===== config.mk =====
export PLATFORM = ihp-sg13g2
export DESIGN_NAME = seq_control_fsm
export DESIGN_NICKNAME = d
export VERILOG_FILES = /design/src/rtl/seq_control_fsm.sv
export SDC_FILE = /design/constraint.sdc
export NUM_CORES = 1
export LEC_CHECK = 0
export BUFFER_PORTS_ARGS = -buffer_cell sg13g2_buf_2
export CORE_AREA = 24 24 109 112
export DETAILED_ROUTE_END_ITERATION = 16
export DIE_AREA = 0 0 133 136
export PLACE_DENSITY_LB_ADDON = 0.3
export RECOVER_POWER = 50
export SYNTH_ARGS = -nofsm -noshare
export SYNTH_HDL_FRONTEND = slang
export SYNTH_SLANG_ARGS = --single-unit

===== constraint.sdc =====
create_clock -name clk_i -period 0.9 [get_ports clk_i]
set_input_delay 0 -clock clk_i [delete_from_list [all_inputs] [get_ports clk_i]]
set_output_delay 0 -clock clk_i [all_outputs]
set_load 0.01 [all_outputs]

===== src/rtl/seq_control_fsm.sv =====
// rtl/seq_control_fsm.sv - multi-cycle FETCH/DECODE/EXEC/MEM/WB sequencer for the SEQ RV64 core
// Optional SEQ_CTRL_PERF_EN adds instret_o and stall_cycles_o counters.
module seq_control_fsm #(
   parameter int unsigned MEM_TIMEOUT = 16,
   parameter int unsigned TMO_W       = 5
) (
   input  logic       clk_i,
   input  logic       rst_ni,
   input  logic       start_i,
   input  logic [6:0] opcode_i,
   input  logic [2:0] funct3_i,
   input  logic       alu_zero_i,
   input  logic       imem_ready_i,
   input  logic       dmem_ready_i,
   output logic       imem_req_o,
   output logic       ir_write_o,
   output logic       dmem_req_o,
   output logic       dmem_we_o,
   output logic       alu_src_imm_o,
   output logic       reg_write_o,
   output logic       pc_write_o,
   output logic [1:0] pc_sel_o,
   output logic       halted_o,
   output logic       fault_o,
`ifdef SEQ_CTRL_PERF_EN
   output logic [31:0] instret_o,
   output logic [31:0] stall_cycles_o,
`endif
   output logic [2:0] state_out_o
);

   typedef enum logic [2:0] {
      S_IDLE   = 3'd0,
      S_FETCH  = 3'd1,
      S_DECODE = 3'd2,
      S_EXEC   = 3'd3,
      S_MEM    = 3'd4,
      S_WB     = 3'd5,
      S_HALT   = 3'd6,
      S_FAULT  = 3'd7
   } state_e;

   typedef enum logic [3:0] {
      C_NONE, C_R, C_I, C_LD, C_ST, C_BR, C_JAL, C_JALR, C_LUI, C_AUIPC
   } class_e;

   localparam logic [6:0]       OP_SYSTEM = 7'b1110011;
   localparam logic [TMO_W-1:0] TMO_LAST  = (MEM_TIMEOUT == 0) ? '0 : TMO_W'(MEM_TIMEOUT - 1);

   state_e           state_q, state_d;
   class_e           class_q, class_d, dec_class;
   logic [TMO_W-1:0] tmo_q, tmo_d;
   logic             wait_cyc;
   logic             tmo_hit;
   logic             unused_funct3;

   assign unused_funct3 = &{1'b0, funct3_i[2:1]};

   always_comb begin
      case (opcode_i)
         7'b0110011: dec_class = C_R;
         7'b0010011: dec_class = C_I;
         7'b0000011: dec_class = C_LD;
         7'b0100011: dec_class = C_ST;
         7'b1100011: dec_class = C_BR;
         7'b1101111: dec_class = C_JAL;
         7'b1100111: dec_class = C_JALR;
         7'b0110111: dec_class = C_LUI;
         7'b0010111: dec_class = C_AUIPC;
         default:    dec_class = C_NONE;
      endcase
   end

   assign wait_cyc = ((state_q == S_FETCH) && !imem_ready_i) ||
                     ((state_q == S_MEM)   && !dmem_ready_i);
   // tmo_q counts wait cycles already spent; the last allowed wait cycle faults unless ready arrives
   assign tmo_hit  = (MEM_TIMEOUT != 0) && (tmo_q == TMO_LAST);

   always_ff @(posedge clk_i or negedge rst_ni) begin
      if (!rst_ni) begin
         state_q <= S_IDLE;
         class_q <= C_NONE;
         tmo_q   <= '0;
      end else begin
         state_q <= state_d;
         class_q <= class_d;
         tmo_q   <= tmo_d;
      end
   end

   always_comb begin
      state_d = state_q;
      class_d = class_q;
      tmo_d   = tmo_q;
      case (state_q)
         S_IDLE: begin
            if (start_i) begin
               state_d = S_FETCH;
               tmo_d   = '0;
            end
         end
         S_FETCH: begin
            if (imem_ready_i) begin
               state_d = S_DECODE;
            end else if (tmo_hit) begin
               state_d = S_FAULT;
            end else begin
               tmo_d = tmo_q + 1'b1;
            end
         end
         S_DECODE: begin
            class_d = dec_class;
            if (opcode_i == OP_SYSTEM) begin
               state_d = S_HALT;
            end else if (dec_class == C_NONE) begin
               state_d = S_FAULT;
            end else begin
               state_d = S_EXEC;
            end
         end
         S_EXEC: begin
            case (class_q)
               C_BR: begin
                  state_d = S_FETCH;
                  tmo_d   = '0;
               end
               C_LD, C_ST: begin
                  state_d = S_MEM;
                  tmo_d   = '0;
               end
               default: state_d = S_WB;
            endcase
         end
         S_MEM: begin
            if (dmem_ready_i) begin
               tmo_d   = '0;
               state_d = (class_q == C_LD) ? S_WB : S_FETCH;
            end else if (tmo_hit) begin
               state_d = S_FAULT;
            end else begin
               tmo_d = tmo_q + 1'b1;
            end
         end
         S_WB: begin
            state_d = S_FETCH;
            tmo_d   = '0;
         end
         default: state_d = state_q;
      endcase
   end

   always_comb begin
      imem_req_o    = 1'b0;
      ir_write_o    = 1'b0;
      dmem_req_o    = 1'b0;
      dmem_we_o     = 1'b0;
      alu_src_imm_o = 1'b0;
      reg_write_o   = 1'b0;
      pc_write_o    = 1'b0;
      pc_sel_o      = 2'd0;
      halted_o      = 1'b0;
      fault_o       = 1'b0;
      state_out_o   = state_q;
      case (state_q)
         S_FETCH: begin
            imem_req_o = 1'b1;
            ir_write_o = imem_ready_i;
         end
         S_EXEC: begin
            alu_src_imm_o = (class_q != C_R) && (class_q != C_BR);
            if (class_q == C_BR) begin
               pc_write_o = 1'b1;
               pc_sel_o   = (alu_zero_i ^ funct3_i[0]) ? 2'd1 : 2'd0;
            end
         end
         S_MEM: begin
            dmem_req_o = 1'b1;
            dmem_we_o  = (class_q == C_ST);
            pc_write_o = dmem_ready_i && (class_q == C_ST);
         end
         S_WB: begin
            reg_write_o = 1'b1;
            pc_write_o  = 1'b1;
            pc_sel_o    = ((class_q == C_JAL) || (class_q == C_JALR)) ? 2'd2 : 2'd0;
         end
         S_HALT:  halted_o = 1'b1;
         S_FAULT: fault_o  = 1'b1;
         default: ;
      endcase
   end

`ifdef SEQ_CTRL_PERF_EN
   logic [31:0] instret_q, stall_q;

   always_ff @(posedge clk_i or negedge rst_ni) begin
      if (!rst_ni) begin
         instret_q <= '0;
         stall_q   <= '0;
      end else begin
         instret_q <= instret_q + {31'd0, pc_write_o};
         stall_q   <= stall_q + {31'd0, wait_cyc};
      end
   end

   assign instret_o      = instret_q;
   assign stall_cycles_o = stall_q;
`endif

endmodule


Word level (Yosys, flattened, before mapping). Cells that the tools add are included.

Register bits after elaboration: 12. Input bits: 16. Output and inout bits: 14. Word-level logic and storage cells: 74.

Add/subtract/negate cells: 1. Equality and inequality tests: 28. Mux-type cells: 30. Bitwise gates (word level): 1. Reductions and logical operators: 11.

Operator list (number): 4-bit case mux with 9 select lines (1); 7-bit == test, second input constant (4); 5-bit two-way mux (5); 5-bit case mux with 5 select lines (1); 7-bit by 6-bit == test with 1-bit output, second input constant (3); 3-bit two-way mux (7); 3-bit case mux with 6 select lines (1); 4-bit by 3-bit == test with 1-bit output, second input constant (4); 7-bit by 5-bit == test with 1-bit output, second input constant (2); 3-bit == test, second input constant (4); 1-bit two-way mux (11); 7-bit by 2-bit == test with 1-bit output, second input constant (1); 3-bit by 2-bit == test with 1-bit output, second input constant (2); 2-bit != test, second input constant (3); 3-bit case mux with 2 select lines (1); 6-bit nonzero test (1); 5-bit by 1-bit adder with 5-bit output, second input constant (1); 5-bit by 4-bit == test with 1-bit output, second input constant (1); 5-bit nonzero test (1); 4-bit by 2-bit == test with 1-bit output, second input constant (1); 4-bit logical NOT (1); 4-bit by 1-bit != test with 1-bit output, second input constant (1); 4-bit by 3-bit != test with 1-bit output, second input constant (1); 2-bit case mux with 2 select lines (1); other kinds (11) (12).

Logic depth before layout (Yosys ltp). Gate-level depths: netlist of run 1.

Word-level depth: 6. Gate-level depth with buffers: 6. Mapped depth without buffers: 4.

Worst setup path after synthesis of run 1. OpenSTA, ideal clock, no wires.

Kind: register to register. Start: reg state_q[0], in the netlist state_out_o[0]. End: reg tmo_q[0]. Library setup time: 0.122 ns. Arrival time: 0.866 ns. Required time: 0.778 ns. Slack: -0.087 ns. Stages on the path, launching flop included: 6. Path buffers: 1. Period minus slack after synthesis: 0.987 ns. Cells stage by stage: dfrbpq_1 buf_8 nand2b_1 and2_1 nor3_2 mux2_1.

Longest elaborated chain between the ends: 3. Elaborated cells between the ends (all ways): 11. Those cells by class: eq/ne: 7; mux: 1; reduce/logical: 3.

RTL lines: start: declaration (line 50) `state_e state_q, state_d;`; start signal: assignment (line 85) `state_q <= state_d;`; 3-bit by 1-bit == test with 1-bit output (tied with other cells) (line 95) `case (state_q)`; 5-bit nonzero test (no source line) / 2-bit != test (equally long branches); 4-bit AND reduction (no source line); end signal: assignment (line 87) `tmo_q <= tmo_d;`; end: declaration (line 52) `logic [TMO_W-1:0] tmo_q, tmo_d;`.

Parallel ways exist; a longest one is shown, timed or not. A chain may end at the register's enable or synchronous reset.

Worst setup path after layout of run 1.
Start: reg state_q[0], in the netlist state_out_o[0]. End: reg tmo_q[1].

The elaborated chain is that of the path after synthesis.

==> impl_metrics.toml, run 1 <==
[cells_and_area]
syn2layout_area_growth_pct = 46.14
drive_above_1_share_pct = 35.19
stdcell_count = 216
layout_common_cells = "buf_1, buf_2, inv_1, nand2_1, o21ai_1"
layout.nets = 233
fin_util_pct = 36.44
diodes = 0

[timing]
setup_viol = 11
max_freq_mhz = 989.2
period_share_pct = 112.3
period_minus_slack_ns = 1.011
slew_headroom_pct = 91.24
fin_skew_ns = 0.003260
final_hold_viol_count = 0
drv_fanout = 0
drv_slew = 0
worst_pin_slew_ns = 0.2197
layout_setup_ws_ns = -0.1109
rsz0062_at_grt = "true"

[worst_hold_path]
hp-class = "input port to flop"

[power_and_ir_drop]
switchingPower_mw = 1.028
pwr-share-clk_pct = 8.3
p_seq_share_pct = 35.8
p_leak_nw = 291.1
switching_share_pct = 34.11
powerDensity_nw_per_um2 = 1170
internal_power_mw = 1.985
max-vdd-ir-drop_mv = 12.86
comb_power_share_pct = 55.9

[grt]
grt_use_metal3_pct = 5.844
grt_max_degree = 9
grt_use_metal2_pct = 8.541
grt_pass1_wl_um = 7214
grt_util_metal4_pct = 0
grt-busiest-layer = "Metal2"
grt_pass1_vias = 1226
antenna_found_initial = 0
grt_usage_pct = 3.513
grt.overflow.total = 0

[synthesis]
postSynthCellCount = 132
synth_area_um2 = 1762
synth_nets = 148
yosysWarnings = 1
syn_avg_cell_area_um2 = 13.35
synth_top_area_share_pct = 33.37
yosys-top-cells-area = "dfrbpq_1, nor2_1, o21ai_1, nand2_1, a21oi_1"
seq_area_frac_synth_pct = 33.37
synth_comb_area_leader = "simple AND/OR/NAND/NOR gates"
yosysTopAreaCell = "dfrbpq_1"
synth_compound_area_share_pct = 16.37
synth-simple-area-share_pct = 38.21
ys.flop_type = "dfrbpq_1"
ys_seq_elements = 12
synthDistinctLibCells = 30
muxShareOfSynthArea_pct = 4.120
synthXorXnorAreaFrac_pct = 1.648

[die]
fp.dieH_um = 136
core_um2 = 7065
ios = 30
floorplan.initialDensity_pct = 24.94
dieArea_um2 = 18090
tap_cells = 0
dieWidth_um = 133
rows = 22

[placement]
numPlacedInstances = 194
gp_congestion = 0.5153
io_buffer_count = 27
hpwl_um = 3588

[detailed_routing]
wl_um = 4563
drc = 0
ant_nets = 0
num_vias = 1202
wl_metal4_um = 55
metal3_wirelength_um = 2029
metal2Wirelength_um = 2478
viasPerCell = 5.565
wire_per_inst_um = 21.13
dr.pass1.iters = 4
drt-initial-drc-count = 59

[cts]
clock_latency_ns = 0.17
clock_path_buffers = 2
clk_pin_slew_ns = 0.05
clockRootBuffer = "buf_4"
cts_tree = "built"
cts.sinks = 12
htree_levels = 1
hold_buffers = 0
numCtsBuffers = 3

[setup_path]
rr_worst_depth = 7
r2r_setup_slack_ns = -0.11
critPathArrivalTime_ns = 1.05
startpoint = "state_out_o[0]"
critPathLaunchType = "flop"
path_class = "flop to flop"
crit_fanout = 7
crit_end = "tmo_q[1]"
cp-end-kind = "flop"
r2r-start = "state_out_o[0]"
required_ns = 0.94
r2r_end = "tmo_q[1]"

[run_status]
violations = "setup timing"
outcome = "complete, but fails checks"

[run]
cap_viol_max_count = 0
-- worst max-delay path, cell delays in order, from the launching register on --
cell and delay, ns:
dfrbpq_2 0.22, nand3b_1 0.11, buf_1 0.09, a221oi_1 0.10, buf_2 0.13, nor3_2 0.05, buf_2 0.10, a22oi_1 0.08
-- registers in the layout (all words and copies together) (netlist names) --
register / flops
state_out_o: 3
class_q: 4
tmo_q: 5
-- how the worst min path moves through the flow --
stage,start,end,slack (ns),cells after the start
after floorplan,imem_ready_i,ir_write_o,0.09,2
after global placement,rst_ni,tmo_q[0],0.23,1
after detailed placement,rst_ni,tmo_q[0],0.23,1
after CTS,rst_ni,tmo_q[0],0.04,1
after global routing,opcode_i[4],class_q[3],0.08,3
final,opcode_i[4],class_q[3],0.06,3
-- timing repair --
item,CTS,global route
endpoints found under the hold margin,0,0
setup buffers,10,9
gates cloned,0,0
pin swaps,10,11
gates resized for setup,13,19
setup endpoints to repair,14,23
-- cell type report --
class / instances / area, um2
fill: 480 / 4491
multi-input combinational: 104 / 1123
timing repair buffer: 84 / 733.0
sequential: 12 / 602.4
inverter: 12 / 65.32
clock buffer: 4 / 50.80
-- power by group through the flow --
stage                     sequential [mW]  combinational, mW  clock, mW
after floorplan                      1.09              0.767          0
after global placement               1.06               1.36          0
after detailed placement             1.07               1.34          0
after CTS                            1.07               1.48      0.258
after global routing                 1.10               1.87      0.274
final                                1.08               1.68      0.250
-- metrics by stage --
stage / TNS [ns] / setup WS [ns] / power [mW] / hold slack (ns) / instance area, um2
floorplan: -0.07884 / -0.03280 / 1.857 / 0.09200 / 1773
global placement: -0.1288 / -0.05108 / 2.419 / 0.2289 / 2266
detailed placement: -0.2697 / -0.09101 / 2.410 / 0.2274 / 2266
CTS: -0.3908 / -0.06177 / 2.808 / 0.04100 / 2439
global route: -1.572 / -0.1868 / 3.236 / 0.07597 / 2575
finish: -0.6485 / -0.1109 / 3.013 / 0.06088 / 2575
-- cell families (layout without fill, tap and decap cells) --
| kind of cell | Yosys count | after routing |
|---|---|---|
| compound gates | 28 | 28 |
| simple gates | 70 | 70 |
| buf+inv | 16 | 100 |
| mux | 4 | 4 |
| xor+xnor | 2 | 2 |
| flops | 12 | 12 |
-- routing by layer --
metal	share of wire [%]	vias to the layer above
Metal5	0	-
Metal1	-	643
Metal2	54	542
Metal4	1.2	0
Metal3	44	17
-- Yosys cell counts (all sizes together), types with 5 or more instances --
| library cell | n |
|---|---|
| or4 | 6 |
| nand3 | 6 |
| nor2b | 5 |
| nor2 | 14 |
| and2 | 5 |
| a21oi | 8 |
| a22oi | 5 |
| nand2b | 7 |
| inv | 12 |
| o21ai | 10 |
| dfrbpq | 12 |
| nand2 | 12 |
No activity file was read; power rests on OpenSTA's default activity.
==> run 2, diff against run 1 <==
CORE_AREA = 18 18 103 106   (was 24 24 109 112)
DIE_AREA = 0 0 121 124   (was 0 0 133 136)
==> impl_metrics.toml, run 2 (synthesis results as in run 1) <==
[die]
rows = 23
fp.dieH_um = 124
floorplan.initialDensity_pct = 23.99
core_um2 = 7345
dieArea_um2 = 15000
ios = 30
dieWidth_um = 121
tap_cells = 0

[cells_and_area]
fillers = 513
seq_area_um2 = 596.9
regMostFlops = "tmo_q"
drive_above_1_share_pct = 30.84
stdcell_count = 214
diodes = 0
final_common_cell = "buf_1"
largest_reg_flops = 5
fin_util_pct = 34.36
layout.nets = 231
syn2layout_area_growth_pct = 43.25
layout_common_cells = "buf_1, buf_2, nand2_1, inv_1, o21ai_1"
multi_input_area_um2 = 1109

[placement]
hpwl_um = 3397
numPlacedInstances = 193
io_buffer_count = 27
gp_congestion = 0.5142
dp_worst_setup_slack_ns = -0.07949

[detailed_routing]
drc = 0
wire_per_inst_um = 20.70
num_vias = 1182
ant_nets = 0
dr.pass1.iters = 4
viasPerCell = 5.523
wl_um = 4429
drt-initial-drc-count = 73

[cts]
htree_levels = 1
clock_path_buffers = 2
clk_pin_slew_ns = 0.05
cts.sinks = 12
numCtsBuffers = 3
cts_tree = "built"
clockRootBuffer = "buf_4"
clock_latency_ns = 0.17
hold_buffers = 0

[timing]
slew_headroom_pct = 89.08
setup_viol = 12
drv_slew = 0
final_hold_viol_count = 0
fin_skew_ns = 0.003196
max_freq_mhz = 992.3
period_share_pct = 112.0
drv_fanout = 0
holdWs_ns = 0.04662
layout_setup_ws_ns = -0.1077
rsz0062_at_grt = "true"
worst_pin_slew_ns = 0.2739
fin_tns_setup_ns = -0.6302
period_minus_slack_ns = 1.008

[run_status]
outcome = "complete, but fails checks"
violations = "setup timing"

[power_and_ir_drop]
max-vdd-ir-drop_mv = 9.287
powerDensity_nw_per_um2 = 1166
p_leak_nw = 310.0

[grt]
grt.overflow.total = 0
grt_pass1_wl_um = 6616
grt_max_degree = 9
antenna_found_initial = 0
grt_pass1_vias = 1122
grt_usage_pct = 3.849

[run]
cap_viol_max_count = 0

[worst_hold_path]
hp-class = "input port to flop"

[setup_path]
critPathArrivalTime_ns = 1.05
path_class = "flop to flop"
critPathLaunchType = "flop"
crit_fanout = 4
cp-end-kind = "flop"
required_ns = 0.95
## run 2: cell count changes in the layout (fill, tap and decap cells not counted)
| cell | before | now |
|---|---|---|
| buf_2 | 41 | 36 |
| buf_1 | 41 | 44 |
| dfrbpq_1 | 4 | 7 |
| dfrbpq_2 | 8 | 5 |
| a21oi_1 | 4 | 6 |
| a21oi_2 | 4 | 2 |
| buf_4 | 3 | 4 |
| buf_8 | 3 | 2 |
| inv_1 | 12 | 11 |
| inv_2 | 0 | 1 |
| nand2_1 | 11 | 12 |
| nand2_2 | 1 | 0 |
## run 2: layer usage
metal / vias to the layer above / routed length [um] / GRT usage (%)
Metal5: - / 0 / 0
Metal3: 21 / 1919 / 6.398
Metal2: 523 / 2406 / 9.252
Metal4: 0 / 103 / 0
Metal1: 638 / - / -
## run 2: critical path: stages (launching register included)
cell and delay (ns):
dfrbpq_2 0.20, nor2b_2 0.11, a221oi_1 0.14, buf_1 0.10, or4_2 0.24, a22oi_1 0.09
## run 2: path summary, 6_finish.rpt
check / startpoint / to / slack, ns / depth (start not counted)
worst max-delay path: class_q[2] / tmo_q[1] / -0.11 / 5
worst min register to register: tmo_q[4] / tmo_q[4] / 0.36 / 2
min in group asynchronous: rst_ni / state_out_o[1] / 0.10 / 1
worst max register to register: class_q[2] / tmo_q[1] / -0.11 / 5
worst min-delay path: opcode_i[4] / class_q[3] / 0.05 / 3
max in group asynchronous: rst_ni / class_q[0] / 0.50 / 2
## run 2: where the power goes
part	total (mW)	switching [mW]	internal, mW
logic	1.61	0.798	0.814
registers	1.07	0.0904	0.983
clock network	0.259	0.123	0.135
total	2.94	1.01	1.93
## run 2: cell type report
cell class / instances / share of cell area [%]
repair buffers: 82 / 27.75
clock buffers: 4 / 2.013
multi-input cells: 104 / 43.93
inverters: 12 / 2.660
flip-flops and latches: 12 / 23.65
## run 2: per-stage QoR
stage	total power [mW]	area (um2)
2_1_floorplan	1.857	1773
3_3_place_gp	2.400	2255
3_5_place_dp	2.391	2255
4_1_cts	2.779	2417
5_1_grt	3.147	2524
6_report	2.944	2524
## run 2: timing repair
action,in CTS,in global routing
pin swaps,15,8
setup endpoints to repair,14,22
gates resized for setup,13,12
setup buffers,9,9
